Note: the PDK is modified. The flow below ran on IHP SG13G2 with a modified .lib file, in which the cells' delays, pin capacitances and power were randomly rescaled. The results are therefore not those of the original IHP SG13G2. The other PDK files (.lef, .gds, wire RC) are unchanged.

**src/rtl/clear_star_box.sv**
```systemverilog
// Erases a rectangular box of pixels by streaming FILL writes, row-major,
// into a pixel memory; rejects boxes that are inverted or outside the image.
module clear_star_box #(
  parameter int unsigned XSZ    = 3,
  parameter int unsigned YSZ    = 3,
  parameter int unsigned ADDRSZ = 6,
  parameter int unsigned COLSZ  = 3,
  parameter int unsigned WIDTH  = 6,
  parameter int unsigned HEIGHT = 6,
  parameter int unsigned FILL   = 0
) (
  input  logic              clk,
  input  logic              resetn,
  input  logic              start,
  input  logic [XSZ-1:0]    xLeft,
  input  logic [XSZ-1:0]    xRight,
  input  logic [YSZ-1:0]    yTop,
  input  logic [YSZ-1:0]    yBottom,
  output logic [ADDRSZ-1:0] wrAddr,
  output logic [COLSZ-1:0]  wrData,
  output logic              wrEn,
  output logic              busy,
  output logic              done,
  output logic              err,
  output logic [ADDRSZ:0]   pixCount
);

  localparam int unsigned PW = ADDRSZ + 1;

  typedef enum logic [2:0] {IDLE, LOAD, WRITE, DONE, ERR} state_t;

  state_t            state, stateNext;
  logic [XSZ-1:0]    xL, xR, xCount, xCountNext;
  logic [YSZ-1:0]    yT, yB, yCount, yCountNext;
  logic [PW-1:0]     pixNext;
  logic [ADDRSZ-1:0] addrNext;
  logic              boundsBad;

  assign boundsBad = (xL > xR) || (yT > yB) ||
                     (32'(xR) >= WIDTH) || (32'(yB) >= HEIGHT);

  // Next-state, scan counters and the values the output registers will take
  always_comb begin
    stateNext  = state;
    xCountNext = xCount;
    yCountNext = yCount;
    pixNext    = pixCount;
    unique case (state)
      IDLE: if (start) stateNext = LOAD;
      LOAD: begin
        pixNext = '0;
        if (boundsBad) begin
          stateNext = ERR;
        end else begin
          xCountNext = xL;
          yCountNext = yT;
          stateNext  = WRITE;
        end
      end
      WRITE: begin
        pixNext = pixCount + PW'(1);
        if (xCount == xR && yCount == yB) begin
          stateNext = DONE;
        end else if (xCount < xR) begin
          xCountNext = xCount + XSZ'(1);
        end else begin
          xCountNext = xL;
          yCountNext = yCount + YSZ'(1);
        end
      end
      DONE:    stateNext = IDLE;
      ERR:     stateNext = IDLE;
      default: stateNext = IDLE;
    endcase
    addrNext = ADDRSZ'(32'(yCountNext) * WIDTH + 32'(xCountNext));
  end

  // Outputs are registered from the upcoming state so they line up with it
  always_ff @(posedge clk) begin
    if (!resetn) begin
      state    <= IDLE;
      xCount   <= '0;
      yCount   <= '0;
      pixCount <= '0;
      xL       <= '0;
      xR       <= '0;
      yT       <= '0;
      yB       <= '0;
      wrEn     <= 1'b0;
      wrAddr   <= '0;
      wrData   <= '0;
      busy     <= 1'b0;
      done     <= 1'b0;
      err      <= 1'b0;
    end else begin
      state    <= stateNext;
      xCount   <= xCountNext;
      yCount   <= yCountNext;
      pixCount <= pixNext;
      if (state == IDLE && start) begin
        xL <= xLeft;
        xR <= xRight;
        yT <= yTop;
        yB <= yBottom;
      end
      wrEn   <= (stateNext == WRITE);
      wrAddr <= addrNext;
      wrData <= COLSZ'(FILL);
      busy   <= (stateNext == LOAD) || (stateNext == WRITE);
      done   <= (stateNext == DONE);
      err    <= (stateNext == ERR);
    end
  end

endmodule

```
**config.mk**
```make
export PLATFORM = ihp-sg13g2
export DESIGN_NAME = clear_star_box
export DESIGN_NICKNAME = d
export VERILOG_FILES = /design/src/rtl/clear_star_box.sv
export SDC_FILE = /design/constraint.sdc
export NUM_CORES = 1
export LEC_CHECK = 0
export ABC_AREA = 1
export BUFFER_PORTS_ARGS = -buffer_cell sg13g2_buf_4
export CAP_MARGIN = 40
export CORE_MARGIN = 22
export CORE_UTILIZATION = 23
export CTS_CLUSTER_DIAMETER = 80
export CTS_CLUSTER_SIZE = 6
export DETAILED_ROUTE_END_ITERATION = 8
export GPL_TIMING_DRIVEN = 0
export LIB_FILES = /design/modified/sg13g2_stdcell_typ_1p20V_25C.lib
export PLACE_DENSITY_LB_ADDON = 0.15
export SKIP_CTS_REPAIR_TIMING = 1
export SLEW_MARGIN = 5
export SYNTH_ARGS = -nofsm -noshare
export SYNTH_HDL_FRONTEND = slang
export SYNTH_SLANG_ARGS = --single-unit
```
**constraint.sdc**
```tcl
create_clock -name clk -period 4.7 [get_ports clk]
set_input_delay 0.235 -clock clk [delete_from_list [all_inputs] [get_ports clk]]
set_output_delay 0.235 -clock clk [all_outputs]
set_load 0.03 [all_outputs]
```
**ihp-sg13g2_excerpts/config.mk**
```make
# Excerpt of ihp-sg13g2/config.mk
# A value set with ?= is a default, which the design's own settings replace.
export DONT_USE_CELLS += \
sg13g2_lgcp_1 \
sg13g2_sighold \
sg13g2_slgcp_1 \
sg13g2_dfrbp_2
export MIN_ROUTING_LAYER    ?= Metal2
export MAX_ROUTING_LAYER    ?= Metal5
```
**ihp-sg13g2_excerpts/tech.lef**
```lef
# Excerpt of ihp-sg13g2/lef/sg13g2_tech.lef
LAYER Metal1
  TYPE ROUTING ;
  DIRECTION HORIZONTAL ;
  PITCH 0.42 ;
  WIDTH 0.16 ;
END Metal1
LAYER Metal2
  TYPE ROUTING ;
  DIRECTION VERTICAL ;
  PITCH 0.48 ;
  WIDTH 0.20 ;
END Metal2
LAYER Metal3
  TYPE ROUTING ;
  DIRECTION HORIZONTAL ;
  PITCH 0.42 ;
  WIDTH 0.20 ;
END Metal3
LAYER Metal4
  TYPE ROUTING ;
  DIRECTION VERTICAL ;
  PITCH 0.48 ;
  WIDTH 0.20 ;
END Metal4
LAYER Metal5
  TYPE ROUTING ;
  DIRECTION HORIZONTAL ;
  PITCH 0.42 ;
  WIDTH 0.20 ;
END Metal5
# Excerpt of ihp-sg13g2/lef/sg13g2_stdcell.lef
SITE CoreSite
  CLASS CORE ;
  SIZE 0.48 BY 3.78 ;
END CoreSite
```
**ihp-sg13g2_excerpts/setRC.tcl**
```tcl
# Excerpt of ihp-sg13g2/setRC.tcl
# kohm/um and pF/um, for estimates until the routed wires are extracted.
set_layer_rc -layer Metal2 -resistance 2.53519E-03 -capacitance 1.69121E-04
set_layer_rc -layer Metal3 -resistance 1.54329E-03 -capacitance 1.82832E-04
set_layer_rc -layer Metal4 -resistance 6.31424E-04 -capacitance 1.66454E-04
set_layer_rc -layer Metal5 -resistance 6.84051E-04 -capacitance 8.57431E-05
set_wire_rc -signal -resistance 2.07259E-03 -capacitance 1.73072E-04
set_wire_rc -clock -resistance 2.48603E-03 -capacitance 1.44812E-04
```
**ihp-sg13g2_excerpts/modified/cells.lib**
```liberty
/* modified .lib: these are not the original PDK's values */
/* Excerpt of the modified library that the flow read. Cells: for some kinds of gate, the type with
   the most total area after synthesis (run 1). Some cells of the worst setup path after synthesis
   (run 1) are included. Some of that path's arcs have their delay table, with only the index points
   near the path's slews and loads. Of an arc's conditions, only those that set its delay on the
   path are kept. The other tables are samples, cut to their first index points. Other cells,
   attributes and tables are omitted. */
/* /design/modified/sg13g2_stdcell_typ_1p20V_25C.lib (modified) */
library (sg13g2_stdcell_typ_1p20V_25C) {
  delay_model : table_lookup;
  capacitive_load_unit (1,pf);
  leakage_power_unit : "1pW";
  time_unit : "1ns";
  voltage_unit : "1V";
  nom_voltage : 1.2;
  power_lut_template (POWER_7x7ds1) {
    variable_1 : input_transition_time;
    variable_2 : total_output_net_capacitance;
  }
  lu_table_template (TIMING_DELAY_7x7ds1) {
    variable_1 : input_net_transition;
    variable_2 : total_output_net_capacitance;
  }
  power_lut_template (passive_POWER_7x1ds1) {
    variable_1 : input_transition_time;
  }
  cell (sg13g2_a21oi_1) {
    area : 9.072;
    cell_leakage_power : 108.753;
    pin (Y) {
      direction : "output";
      function : "!((A1*A2)+B1)";
      timing () {
        related_pin : "A1";
        timing_sense : negative_unate;
        timing_type : combinational;
        cell_rise (TIMING_DELAY_7x7ds1) {
          index_1 ("0.0186, 0.0966");
          index_2 ("0.001, 0.0234");
          values ( \
            "0.0675507, 0.257332", \
            "0.104613, 0.304073" \
          );
        }
      }
    }
    pin (A1) {
      direction : "input";
      capacitance : 0.00250155;
    }
    pin (A2) {
      direction : "input";
      capacitance : 0.00253108;
    }
    pin (B1) {
      direction : "input";
      capacitance : 0.00238898;
    }
  }
  cell (sg13g2_and2_1) {
    area : 9.072;
    cell_leakage_power : 126.601;
    pin (X) {
      direction : "output";
      function : "(A*B)";
      timing () {
        related_pin : "A";
        timing_sense : positive_unate;
        timing_type : combinational;
        cell_rise (TIMING_DELAY_7x7ds1) {
          index_1 ("0.0186, 0.0966, 0.174");
          index_2 ("0.001, 0.0234");
          values ( \
            "0.0643086, 0.13103", \
            "0.0955326, 0.163198", \
            "0.116023, 0.184489" \
          );
        }
      }
    }
    pin (A) {
      direction : "input";
      capacitance : 0.0020849;
    }
    pin (B) {
      direction : "input";
      capacitance : 0.00207962;
    }
  }
  cell (sg13g2_buf_1) {
    area : 7.2576;
    cell_leakage_power : 111.42;
    pin (X) {
      direction : "output";
      function : "A";
      timing () {
        related_pin : "A";
        timing_sense : positive_unate;
        timing_type : combinational;
        cell_rise (TIMING_DELAY_7x7ds1) {
          index_1 ("0.0186, 0.0966");
          index_2 ("0.001, 0.0234, 0.039");
          values ( \
            "0.0521859, 0.121081, 0.166836", \
            "0.087123, 0.156689, 0.202519" \
          );
        }
      }
    }
    pin (A) {
      direction : "input";
      capacitance : 0.00228602;
    }
  }
  cell (sg13g2_dfrbpq_1) {
    area : 48.9888;
    cell_leakage_power : 806.615;
    pin (Q) {
      direction : "output";
      function : "IQ";
      timing () {
        related_pin : "CLK";
        timing_sense : non_unate;
        timing_type : rising_edge;
        cell_fall (TIMING_DELAY_7x7ds1) {
          index_1 ("0.0186, 0.0966");
          index_2 ("0.0234, 0.039, 0.0648");
          values ( \
            "0.240486, 0.280291, 0.345988", \
            "0.283881, 0.323843, 0.389506" \
          );
        }
      }
    }
    pin (CLK) {
      direction : "input";
      capacitance : 0.0026035;
      internal_power () {
        rise_power (passive_POWER_7x1ds1) {
          index_1 ("0.0186, 0.0966");
          values ( \
            "0.013698, 0.013219" \
          );
        }
      }
    }
    pin (D) {
      direction : "input";
      capacitance : 0.00133444;
    }
    pin (RESET_B) {
      direction : "input";
      capacitance : 0.00478146;
    }
    ff (IQ,IQN) {
      clear : "RESET_B'";
      clocked_on : "CLK";
      next_state : "D";
    }
  }
  cell (sg13g2_inv_1) {
    area : 5.4432;
    cell_leakage_power : 75.6038;
    pin (Y) {
      direction : "output";
      function : "!(A)";
      timing () {
        related_pin : "A";
        timing_sense : negative_unate;
        timing_type : combinational;
        cell_fall (TIMING_DELAY_7x7ds1) {
          index_1 ("0.0186, 0.0966, 0.174, 0.3294");
          index_2 ("0.001, 0.0234");
          values ( \
            "0.0190884, 0.0692623", \
            "0.0380968, 0.113136", \
            "0.0483905, 0.145819", \
            "0.0614094, 0.194726" \
          );
        }
      }
    }
    pin (A) {
      direction : "input";
      capacitance : 0.00301082;
    }
  }
  cell (sg13g2_nand2_1) {
    area : 7.2576;
    cell_leakage_power : 88.5577;
    pin (Y) {
      direction : "output";
      function : "!(A*B)";
      timing () {
        related_pin : "A";
        timing_sense : negative_unate;
        timing_type : combinational;
        cell_fall (TIMING_DELAY_7x7ds1) {
          index_1 ("0.0186, 0.0966, 0.174");
          index_2 ("0.001, 0.0234, 0.039");
          values ( \
            "0.042812, 0.176282, 0.266794", \
            "0.0751623, 0.235151, 0.326851", \
            "0.0933972, 0.285701, 0.38367" \
          );
        }
      }
      internal_power () {
        related_pin : "B";
        rise_power (POWER_7x7ds1) {
          index_1 ("0.0186, 0.0966");
          index_2 ("0.001, 0.0234");
          values ( \
            "0.00128516, 0.00138236", \
            "0.00118465, 0.00129268" \
          );
        }
      }
    }
    pin (A) {
      direction : "input";
      capacitance : 0.00213559;
    }
    pin (B) {
      direction : "input";
      capacitance : 0.00220381;
    }
  }
  cell (sg13g2_nor2_1) {
    area : 7.2576;
    cell_leakage_power : 103.654;
    pin (Y) {
      direction : "output";
      function : "!(A+B)";
    }
    pin (A) {
      direction : "input";
      capacitance : 0.00234132;
    }
    pin (B) {
      direction : "input";
      capacitance : 0.00224768;
    }
  }
  cell (sg13g2_nor2_2) {
    area : 10.8864;
    pin (Y) {
      direction : "output";
      function : "!(A+B)";
      timing () {
        related_pin : "A";
        timing_sense : negative_unate;
        timing_type : combinational;
        cell_rise (TIMING_DELAY_7x7ds1) {
          index_1 ("0.0186, 0.0966, 0.174");
          index_2 ("0.001, 0.0234, 0.039");
          values ( \
            "0.0709103, 0.191165, 0.272808", \
            "0.112911, 0.246416, 0.329492", \
            "0.134263, 0.289314, 0.377235" \
          );
        }
      }
    }
    pin (A) {
      direction : "input";
      capacitance : 0.00446856;
    }
    pin (B) {
      direction : "input";
      capacitance : 0.00431533;
    }
  }
  cell (sg13g2_o21ai_1) {
    area : 9.072;
    cell_leakage_power : 117.775;
    pin (Y) {
      direction : "output";
      function : "!((A1+A2)*B1)";
      timing () {
        related_pin : "A1";
        timing_sense : negative_unate;
        timing_type : combinational;
        cell_rise (TIMING_DELAY_7x7ds1) {
          index_1 ("0.0186, 0.0966, 0.174");
          index_2 ("0.001, 0.0234");
          values ( \
            "0.0648363, 0.216918", \
            "0.0924879, 0.248351", \
            "0.110467, 0.275252" \
          );
        }
      }
      internal_power () {
        related_pin : "B1";
        rise_power (POWER_7x7ds1) {
          index_1 ("0.0186, 0.0966, 0.174");
          index_2 ("0.001, 0.0234, 0.039");
          values ( \
            "0.0017434, 0.00227209, 0.00226424", \
            "0.00158552, 0.00202911, 0.00206923", \
            "0.00173816, 0.0018802, 0.00202057" \
          );
        }
      }
    }
    pin (A1) {
      direction : "input";
      capacitance : 0.00293325;
    }
    pin (A2) {
      direction : "input";
      capacitance : 0.00290632;
    }
    pin (B1) {
      direction : "input";
      capacitance : 0.00279238;
    }
  }
  cell (sg13g2_tiehi) {
    area : 7.2576;
    cell_leakage_power : 63.8727;
    pin (L_HI) {
      direction : "output";
      function : "1";
    }
  }
  cell (sg13g2_xnor2_1) {
    area : 14.5152;
    cell_leakage_power : 237.616;
    pin (Y) {
      direction : "output";
      function : "!(A^B)";
      timing () {
        related_pin : "B";
        timing_sense : positive_unate;
        timing_type : combinational;
        when : "A";
        cell_rise (TIMING_DELAY_7x7ds1) {
          index_1 ("0.0186, 0.0966, 0.174, 0.3294");
          index_2 ("0.001, 0.0234");
          values ( \
            "0.0673912, 0.133547", \
            "0.0993277, 0.166975", \
            "0.120462, 0.188995", \
            "0.150315, 0.221319" \
          );
        }
      }
    }
    pin (A) {
      direction : "input";
      capacitance : 0.00416012;
    }
    pin (B) {
      direction : "input";
      capacitance : 0.00376535;
    }
  }
}
```
The following results are with the modified .lib, not the original.
# The excerpt's cells in the synthesized netlist (run 1)
# lib_cell n total_area_um2
set synth_cell_usage {}
lappend synth_cell_usage {dfrbpq_1 36 1763.6}
lappend synth_cell_usage {o21ai_1 44 399.2}
lappend synth_cell_usage {nand2_1 40 290.3}
lappend synth_cell_usage {inv_1 53 288.5}
lappend synth_cell_usage {a21oi_1 20 181.4}
lappend synth_cell_usage {nor2_1 14 101.6}
lappend synth_cell_usage {xnor2_1 6 87.1}
lappend synth_cell_usage {and2_1 9 81.6}
lappend synth_cell_usage {buf_1 11 79.8}
lappend synth_cell_usage {nor2_2 4 43.5}
lappend synth_cell_usage {tiehi 1 7.3}
lappend synth_cell_usage {{other types (11)} 30 312.1}
lappend synth_cell_usage {{all cells} 268 3636.1}

# Slew, load and delay along the worst setup path after synthesis (run 1)
# OpenSTA, ideal clock, no wires.
dict set report synth_path_start {
  path_type {register to register}
  launch_clk_at_ns 0.0000
}
# lib_cell pins edge_in_out in_slew_ns fanout load_pF cell_delay_ns t_out_ns
set synth_path_arcs {}
lappend synth_path_arcs {dfrbpq_1 CLK->Q rise->fall 0.0000 3 0.0387 0.2691 0.2691}
lappend synth_path_arcs {nor2_2 B->Y fall->rise 0.1428 2 0.0065 0.1449 0.4140}
lappend synth_path_arcs {nand2_2 A->Y rise->fall 0.1186 6 0.0187 0.1442 0.5582}
lappend synth_path_arcs {inv_2 A->Y fall->rise 0.1159 2 0.0046 0.0418 0.5999}
lappend synth_path_arcs {nand4_1 C->Y rise->fall 0.0332 3 0.0113 0.2361 0.8360}
lappend synth_path_arcs {inv_2 A->Y fall->rise 0.2294 4 0.0091 0.0655 0.9015}
lappend synth_path_arcs {nand2_1 A->Y rise->fall 0.0563 1 0.0027 0.0696 0.9711}
lappend synth_path_arcs {o21ai_1 B1->Y fall->rise 0.0502 1 0.0031 0.0424 1.0135}
lappend synth_path_arcs {inv_1 A->Y rise->fall 0.0768 1 0.0041 0.0427 1.0562}
lappend synth_path_arcs {nand2_2 A->Y fall->rise 0.0289 3 0.0094 0.0506 1.1069}
lappend synth_path_arcs {inv_1 A->Y rise->fall 0.0677 2 0.0066 0.0475 1.1544}
lappend synth_path_arcs {nor2_2 A->Y fall->rise 0.0343 4 0.0108 0.1333 1.2877}
lappend synth_path_arcs {inv_1 A->Y rise->fall 0.1147 2 0.0050 0.0547 1.3424}
lappend synth_path_arcs {o21ai_1 A1->Y fall->rise 0.0377 2 0.0068 0.1116 1.4540}
lappend synth_path_arcs {xnor2_1 B->Y rise->rise 0.1014 1 0.0021 0.1039 1.5579}
lappend synth_path_arcs {and2_1 A->X rise->rise 0.0610 1 0.0013 0.0823 1.6402}
dict set report synth_path_end {
  arrival_ns 1.6402
  required_time_ns 4.5663
  slack_ns 2.9262
}

The following results are with the modified .lib, not the original.
==> summary.txt, run 1 <==
Timing
  – Max-fanout violation count: 0
  – Fmax: 0.4839 GHz
  – RSZ-0062 raised after global routing: false
  – Final setup viols: 0
  – Max-slew violations: 0
  – Setup tns final: 0 ns
  – Fin crit share: 43.97%
  – Worst Clk Skew: 0.007121 ns
  – Slew @ Worst Pin: 0.3245 ns
  – Setup ws final: 2.633 ns
  – Max_slew headroom: 87.06%
  – Hold Vio Cnt, Final: 0
  – Final min period: 2.067 ns

Power and ir drop
  – Pwr Density: 178.8 nW/um^2
  – VDD IR max: 2012 uV
  – Leak pwr: 778.2 nW
  – Total Power: 0.8160 mW

Die
  – Core Area: 15630 um^2
  – Die Y: 169.7 um
  – Ports: 35
  – Chip width: 169.7 um
  – Site row count: 33
  – Starting Density: 23.27%
  – Tap Cells: 0
  – Die Area: 28810 um^2

Setup path
  – Max stage delay on crit path: 0.34 ns
  – CP Depth: 14
  – Worst Setup Start Kind: flip-flop
  – CP required: 4.81 ns
  – Worst setup EP type: flip-flop
  – R2r endpoint: wrAddr[3]
  – FF-to-FF path depth: 14
  – CP top delay family: simple AND/OR/NAND/NOR gates
  – Number of buffers and inverters on the critical path: 2
  – Slowest CP cell: o21ai_1
  – CP arrival: 2.17 ns
  – Worst-path maximum fanout: 6
  – R2R Path Start: yB[2]
  – CP cell instances: nand2_1 -> o21ai_1 -> nor2_2 -> nand3_1 -> o21ai_1 -> o21ai_1 -> inv_1 -> nand2_2 -> xnor2_1 -> nor2_2 -> inv_1 -> o21ai_1 -> xnor2_1 -> and2_1
  – Reg2reg setup slack: 2.63 ns
  – Most used cell, CP: o21ai_1
  – WS Path Type: reg2reg

Global route
  – Pin count of the biggest net entering global routing: 9
  – Initial antenna violation count: 0
  – Vias in the first global route: 1881
  – Overflow after GRT: 0
  – Gr usage total: 3.975%
  – First-pass GRT wire length: 12300 um

Hold path
  – Worst hold path class: in2reg
  – HP Start: resetn
  – Worst hold endpoint: yCount[0]
  – Hold depth: 3

Detailed routing
  – DRT Metal2 WL: 3975 um
  – Metal3 WL: 3762 um
  – Routed len/inst: 22.05 um
  – Drt total wl: 7826 um
  – Drt drc: 0
  – First DRT Iteration DRCs: 54
  – Metal4 Wirelength: 89 um
  – Via Count: 1761
  – Antenna Nets Post-Route: 0
  – Drt pass-1 iters: 4
  – Max Used Layer: Metal4
  – Vias/cell: 4.961

Placement
  – Hpwl dp: 6325 um
  – Port bufs: 31
  – RePlAce Congestion: 0.4877
  – Pre-CTS setup slack: 2.640 ns

Run
  – Max-cap violations: 0

Synthesis
  – FF+latch count, synth: 36
  – Area leader, netlist: dfrbpq_1
  – Post-synthesis cell type count: 22
  – Yosys warns: 1
  – Cell count after synthesis: 268
  – Synth Area per Inst: 13.57 um^2
  – Area share of the largest cell type after synthesis: 48.50%
  – Ranking of synthesized cells by area: dfrbpq_1 49%, o21ai_1 11%, nand2_1 8.0%
  – Register area share after synthesis: 48.50%
  – Syn Std Cell Area: 3636 um^2

Finish
  – Sequential cell area: 1764 um^2
  – Most frequent cells in the layout: 53 x inv_1, 44 x o21ai_1, 40 x nand2_1, 40 x buf_4
  – Multi-input logic area: 1468 um^2
  – Area grow syn2layout: 25.55%
  – # diodes: 0
  – Commonest non-fill, non-tap cell in the layout: inv_1
  – NumNets Final: 368
  – Layout cell share with drive strength beyond 1: 15.77%
  – FILL cells: 1102

Clock tree
  – H-tree depth: 3
  – Clock root buffer: buf_4
  – CTS tree: done
  – CTS max path bufs: 2
  – Clk slew on worst S/H paths: 0.05 ns
  – Num Clock Sinks: 36
  – Number of buffers created by CTS: 9
  – Worst-skew pair later-pin latency: 0.25 ns

Status
  – Status: finished clean
## logic make-up (layout without fill, tap and decap cells)
logic type	Yosys count	count (layout)	synth area share [%]
buffers and inverters	67	117	10.73
flip-flops	36	36	48.50
AND/OR/NAND/NOR	90	90	20.81
AO/OA/AOI/OAI	67	67	17.17
other	2	39	0.3992
XOR/XNOR	6	6	2.395
## area by class of cell
type | instances | share of cell area, %
buffer | 11 | 1.749
clock buffer | 13 | 3.657
inverter | 56 | 6.796
multi-input combinational | 163 | 32.15
sequential | 36 | 38.63
tie | 39 | 6.200
timing repair buffer | 37 | 10.81
## worst reg2reg max path: stages, from the launching register on
cell	delay, ns
dfrbpq_1	0.25
nand2_1	0.08
o21ai_1	0.07
nor2_2	0.13
nand3_1	0.23
o21ai_1	0.34
o21ai_1	0.11
inv_1	0.04
nand2_2	0.08
xnor2_1	0.13
nor2_2	0.15
inv_1	0.06
o21ai_1	0.06
xnor2_1	0.11
and2_1	0.09
## metrics by stage
step	cell area, um^2	utilization (%)	cells	hold slack, ns
after CTS	4565	29.21	355	0.1726
after global routing	4565	29.21	355	0.1759
after global placement	4355	27.86	336	0.3577
final	4565	29.21	355	0.1838
after detailed placement	4398	28.14	342	0.3548
after floorplan	3905	-	305	0.3258
## registers in the layout (all words and copies together) (netlist names)
name	count
wrEn	1
xCount	2
done	1
busy	1
yT	3
state	2
yCount	3
yB	3
xL	3
wrAddr	6
xR	3
pixCount	7
err	1
## where the power goes
part	internal, mW	switching [mW]
Sequential	0.551	0.0102
Clock	0.0689	0.0751
Combinational	0.0389	0.0714
## cell usage after synthesis, drive strengths merged
| master | instances |
|---|---|
| tielo | 1 |
| tiehi | 1 |
| nor3 | 4 |
| a21oi | 20 |
| nand4 | 1 |
| a221oi | 3 |
| and2 | 9 |
| nand2 | 44 |
| buf | 11 |
| xnor2 | 6 |
| nand2b | 2 |
| nor2 | 18 |
| and3 | 2 |
| dfrbpq | 36 |
| nand3 | 8 |
| nand3b | 2 |
| o21ai | 44 |
| inv | 56 |
## per-layer routing
metal	GRT usage (%)	up-vias
Metal1	-	1004
Metal4	0	0
Metal5	0	-
Metal3	6.787	16
Metal2	9.399	741
## worst max-delay path by stage
stage	to	slack [ns]	from
final	wrAddr[3]	2.63	yB[2]
after detailed placement	wrAddr[3]	2.64	yB[2]
after CTS	wrAddr[3]	2.61	err
after global routing	wrAddr[4]	2.36	xR[1]
after floorplan	wrAddr[3]	2.93	err
after global placement	wrAddr[3]	2.65	yB[2]
Note: power is estimated with default switching activity, not from simulation.
==> inputs of run 2 (changes only) <==
Clock period 4.7 ns to 1.8 ns, I/O delays scaled along.
The following results are with the modified .lib, not the original.
==> run 2 against run 1 <==
Effect of this change: the run now ends with setup timing unresolved; register-to-register slack got worse by 2.8 ns; design area rose by 5.6%; setup slack lost 2.8 ns; largest power group unchanged.
==> summary.txt, run 2 (synthesis gave the netlist of run 1 again) <==
Die
  – Chip width: 169.7 um
  – Die Y: 169.7 um
  – Die Area: 28810 um^2
  – Core Area: 15630 um^2
  – Starting Density: 23.27%
  – Ports: 35
  – Tap Cells: 0
  – Site row count: 33

Global route
  – Vias in the first global route: 1881
  – Initial antenna violation count: 0
  – GR Util Metal3: 6.787%
  – Metal4 GRT Util: 0%
  – Gr usage total: 3.975%
  – Metal2 Use GR: 9.399%
  – First-pass GRT wire length: 12300 um
  – Pin count of the biggest net entering global routing: 9
  – Most used routing layer: Metal2
  – Overflow after GRT: 0

Setup path
  – Worst-path maximum fanout: 4
  – CP required: 1.91 ns
  – Slowest CP cell: dfrbpq_2
  – Max stage delay on crit path: 0.25 ns
  – WS Path Type: reg2reg
  – Worst Setup Start Kind: flip-flop
  – Most used cell, CP: o21ai_1
  – CP arrival: 2.07 ns
  – Worst setup EP type: flip-flop
  – FF-to-FF path depth: 17
  – CP top delay family: compound AO/OA/AOI/OAI gates
  – CP Depth: 17
  – CP cell instances: inv_4 -> nand2_2 -> and2_2 -> inv_2 -> o21ai_1 -> inv_1 -> o21ai_1 -> buf_2 -> o21ai_1 -> and2_1 -> o21ai_1 -> xnor2_1 -> nor2_2 -> inv_1 -> o21ai_1 -> xnor2_1 -> and2_1
  – Number of buffers and inverters on the critical path: 5

Timing
  – Final min period: 1.961 ns
  – Max-fanout violation count: 0
  – Setup ws final: -0.1610 ns
  – Max-slew violations: 0
  – Fin crit share: 108.9%
  – Hold Vio Cnt, Final: 0
  – Worst Clk Skew: 0.008814 ns
  – Fmax: 0.5099 GHz
  – RSZ-0062 raised after global routing: true
  – Max_slew headroom: 88.81%
  – Slew @ Worst Pin: 0.2807 ns
  – Final setup viols: 4

Detailed routing
  – Drt total wl: 8118 um
  – Antenna Nets Post-Route: 0
  – Routed len/inst: 21.59 um
  – Via Count: 1841
  – First DRT Iteration DRCs: 56
  – Vias/cell: 4.896
  – Drt drc: 0
  – Drt pass-1 iters: 4

Clock tree
  – Number of buffers created by CTS: 9
  – Clk slew on worst S/H paths: 0.05 ns
  – Clock root buffer: buf_4
  – Worst-skew pair later-pin latency: 0.25 ns
  – H-tree depth: 3
  – Num Clock Sinks: 36
  – CTS tree: done
  – CTS max path bufs: 2

Placement
  – RePlAce Congestion: 0.4877
  – Hpwl dp: 6325 um
  – Placed Cells: 342
  – Placed cell areas: 4398 um^2
  – Port bufs: 31
  – Pre-CTS setup slack: -0.2600 ns

Power and ir drop
  – Total Power: 2.182 mW
  – Leak pwr: 759.8 nW
  – VDD IR max: 10580 uV
  – Pwr Density: 452.8 nW/um^2

Run
  – Max-cap violations: 0

Finish
  – Layout cell share with drive strength beyond 1: 24.20%
  – Max reg flops: 7
  – Multi-input logic area: 1528 um^2
  – Area grow syn2layout: 32.54%
  – Most frequent cells in the layout: 47 x inv_1, 44 x o21ai_1, 40 x buf_4
  – Biggest register: pixCount
  – Design Area, Final: 4819 um^2
  – Final non-filler cell total: 376
  – Commonest non-fill, non-tap cell in the layout: inv_1
  – Util after Layout: 30.84%
  – # diodes: 0
  – Top flop regs: pixCount: 7 flops, wrAddr: 6 flops
  – FILL cells: 1106
  – NumNets Final: 389
  – Sequential cell area: 1780 um^2

Status
  – Status: complete, but fails checks
  – Failing checks: setup timing

Hold path
  – Hold depth: 3
  – Worst hold path class: in2reg
run 2: cell count changes in the layout (fill, tap and decap cells not counted), moves of 4 or more:
cell	before	now
buf_1	17	34
buf_2	4	8
dfrbpq_1	36	27
dfrbpq_2	0	9
inv_1	53	47
inv_2	3	7
nand2_1	40	33
nand2_2	4	11
nor2_1	14	10
nor2_2	4	8
run 2: area by class of cell:
cell class,instances,area share (%)
tie cells,39,5.873
plain buffers,11,1.657
clock buffers,13,3.464
flip-flops and latches,36,36.94
repair buffers,58,13.55
multi-input cells,163,31.70
inverters,56,6.815
run 2: through the flow:
step / TNS, ns / hold WS (ns)
6_report: -0.5371 / 0.03945
4_1_cts: -0.9772 / 0.02757
3_3_place_gp: -0.9057 / 0.3032
5_1_grt: -1.380 / 0.03878
2_1_floorplan: 0 / 0.1996
3_5_place_dp: -0.8946 / 0.3016
run 2: path summary, 6_finish.rpt:
path | start | end | slack [ns]
worst max register to register | xR[1] | wrAddr[3] | -0.16
worst min register to register | pixCount[6] | pixCount[6] | 0.36
worst min-delay path | resetn | yCount[0] | 0.04
worst max-delay path | xR[1] | wrAddr[3] | -0.16
run 2: tightest hold or removal path: stages:
cell     delay [ns]
buf_4          0.07
nand2_1        0.05
inv_1          0.04
run 2: routing by layer:
layer   vias to the layer above  wire length, um
Metal1                     1046                -
Metal2                      772             4146
Metal3                       23             3824
Metal4                        0              147
Metal5                        -                0
run 2: power by group:
group | internal, mW | switching [mW]
clock network | 0.180 | 0.199
registers | 1.44 | 0.0276
logic | 0.127 | 0.203
==> inputs of run 3 (changes only) <==
Clock period 1.8 ns to 1.9 ns, I/O delays scaled along.
The following results are with the modified .lib, not the original.
==> run 3 against run 2 <==
Effect of this change: the run still ends with setup timing unresolved; die area unchanged; global-route usage unchanged; combinational power down 6.4%; utilization fell by 0.14 points; design area decreased by 0.45%; hold slack got worse by 0.0029 ns; critical path depth grew 1; largest power group unchanged; highest routed layer unchanged.
==> summary.txt, run 3 (synthesis gave the netlist of run 1 again) <==
Status
  – Status: complete, but fails checks
  – Failing checks: setup timing

Timing
  – Setup ws final: -0.07103 ns
  – Worst Clk Skew: 0.008722 ns
  – Final setup viols: 4
  – Fmax: 0.5073 GHz
  – RSZ-0062 raised after global routing: true
  – Hold Vio Cnt, Final: 0
  – Max-slew violations: 0
  – Slew @ Worst Pin: 0.2818 ns
  – WHS: 0.03654 ns
  – Max-fanout violation count: 0
  – Max_slew headroom: 88.76%
  – Final min period: 1.971 ns
  – Fin crit share: 103.7%

Placement
  – Placed cell areas: 4398 um^2
  – Port bufs: 31
  – Hpwl dp: 6325 um
  – RePlAce Congestion: 0.4877
  – Placed Cells: 342

Power and ir drop
  – VDD IR max: 10010 uV
  – Pwr Density: 430.1 nW/um^2
  – Leak pwr: 761.9 nW
  – Total Power: 2.063 mW

Detailed routing
  – Via Count: 1844
  – Drt drc: 0
  – Drt pass-1 iters: 4
  – Metal3 WL: 3802 um
  – Antenna Nets Post-Route: 0
  – First DRT Iteration DRCs: 67
  – DRT Metal2 WL: 4143 um
  – Metal4 Wirelength: 143 um
  – Routed len/inst: 21.51 um
  – Drt total wl: 8089 um
  – Vias/cell: 4.904
  – Max Used Layer: Metal4

Die
  – Chip width: 169.7 um
  – Die Area: 28810 um^2
  – Tap Cells: 0
  – Core Area: 15630 um^2
  – Site row count: 33
  – Ports: 35
  – Die Y: 169.7 um
  – Starting Density: 23.27%

Clock tree
  – Clock root buffer: buf_4
  – CTS max path bufs: 2
  – Num Clock Sinks: 36
  – Number of buffers created by CTS: 9
  – Worst-skew pair later-pin latency: 0.25 ns
  – H-tree depth: 3
  – Clk slew on worst S/H paths: 0.05 ns
  – CTS tree: done

Setup path
  – CP arrival: 2.08 ns
  – Worst Setup Start Kind: flip-flop
  – Worst setup EP type: flip-flop
  – WS Path Type: reg2reg
  – CP required: 2.01 ns
  – Worst-path maximum fanout: 4

Global route
  – First-pass GRT wire length: 12300 um
  – Pin count of the biggest net entering global routing: 9
  – Overflow after GRT: 0
  – Gr usage total: 3.975%
  – Initial antenna violation count: 0
  – Vias in the first global route: 1881

Hold path
  – Worst hold path class: in2reg

Finish
  – # diodes: 0
  – NumNets Final: 389
  – Area grow syn2layout: 31.94%
  – FILL cells: 1105
  – Max reg flops: 7
  – Final non-filler cell total: 376
  – Top flop regs: pixCount: 7 flops, wrAddr: 6 flops
  – Util after Layout: 30.70%
  – Layout cell share with drive strength beyond 1: 22.61%
  – Biggest register: pixCount
  – Most frequent cells in the layout: 48 x inv_1, 44 x o21ai_1, 40 x buf_4
  – Design Area, Final: 4797 um^2
  – Commonest non-fill, non-tap cell in the layout: inv_1

Run
  – Max-cap violations: 0
## run 3: path summary, 6_finish.rpt
check,startpoint,endpoint,slack [ns],cells past startpoint
setup / recovery,xR[1],wrAddr[3],-0.07,18
hold / removal,resetn,yCount[0],0.04,3
setup reg to reg,xR[1],wrAddr[3],-0.07,18
hold reg to reg,pixCount[6],pixCount[6],0.36,1
## run 3: critical path: stages, from the launching register on
cell	delay, ns
dfrbpq_2	0.25
inv_4	0.04
nand2_2	0.03
and2_2	0.11
inv_2	0.03
o21ai_1	0.14
inv_1	0.09
o21ai_1	0.07
buf_1	0.11
o21ai_1	0.06
a21oi_1	0.11
nand2_1	0.09
nand2_1	0.07
inv_1	0.06
nor2_2	0.17
inv_1	0.07
o21ai_1	0.14
xnor2_1	0.12
and2_1	0.09
## run 3: where the power goes
group	internal (mW)	total, mW	switching [mW]
Sequential	1.37	1.39	0.0260
Combinational	0.118	0.309	0.190
Clock	0.171	0.360	0.189
Total	1.66	2.06	0.405
## run 3: layout make-up
class	count	area (um^2)	area share, %
Multi-Input combinational cell	163	1508	31.43
Buffer	11	79.83	1.664
Sequential cell	36	1780	37.10
Tie cell	39	283.0	5.900
Timing Repair Buffer	58	653.2	13.62
Clock buffer	13	166.9	3.480
Inverter	56	326.6	6.808
## run 3: through the flow
step           setup slack (ns)  TNS (ns)
4_1_cts                 -0.1857   -0.5493
3_5_place_dp            -0.1600   -0.4940
5_1_grt                 -0.2673   -0.9749
3_3_place_gp            -0.1549   -0.5041
2_1_floorplan            0.1262         0
6_report               -0.07103   -0.1998
## run 3: layer usage
layer | vias to the layer above | global-route usage [%]
Metal4 | 0 | 0
Metal2 | 774 | 9.399
Metal5 | - | 0
Metal1 | 1046 | -
Metal3 | 24 | 6.787
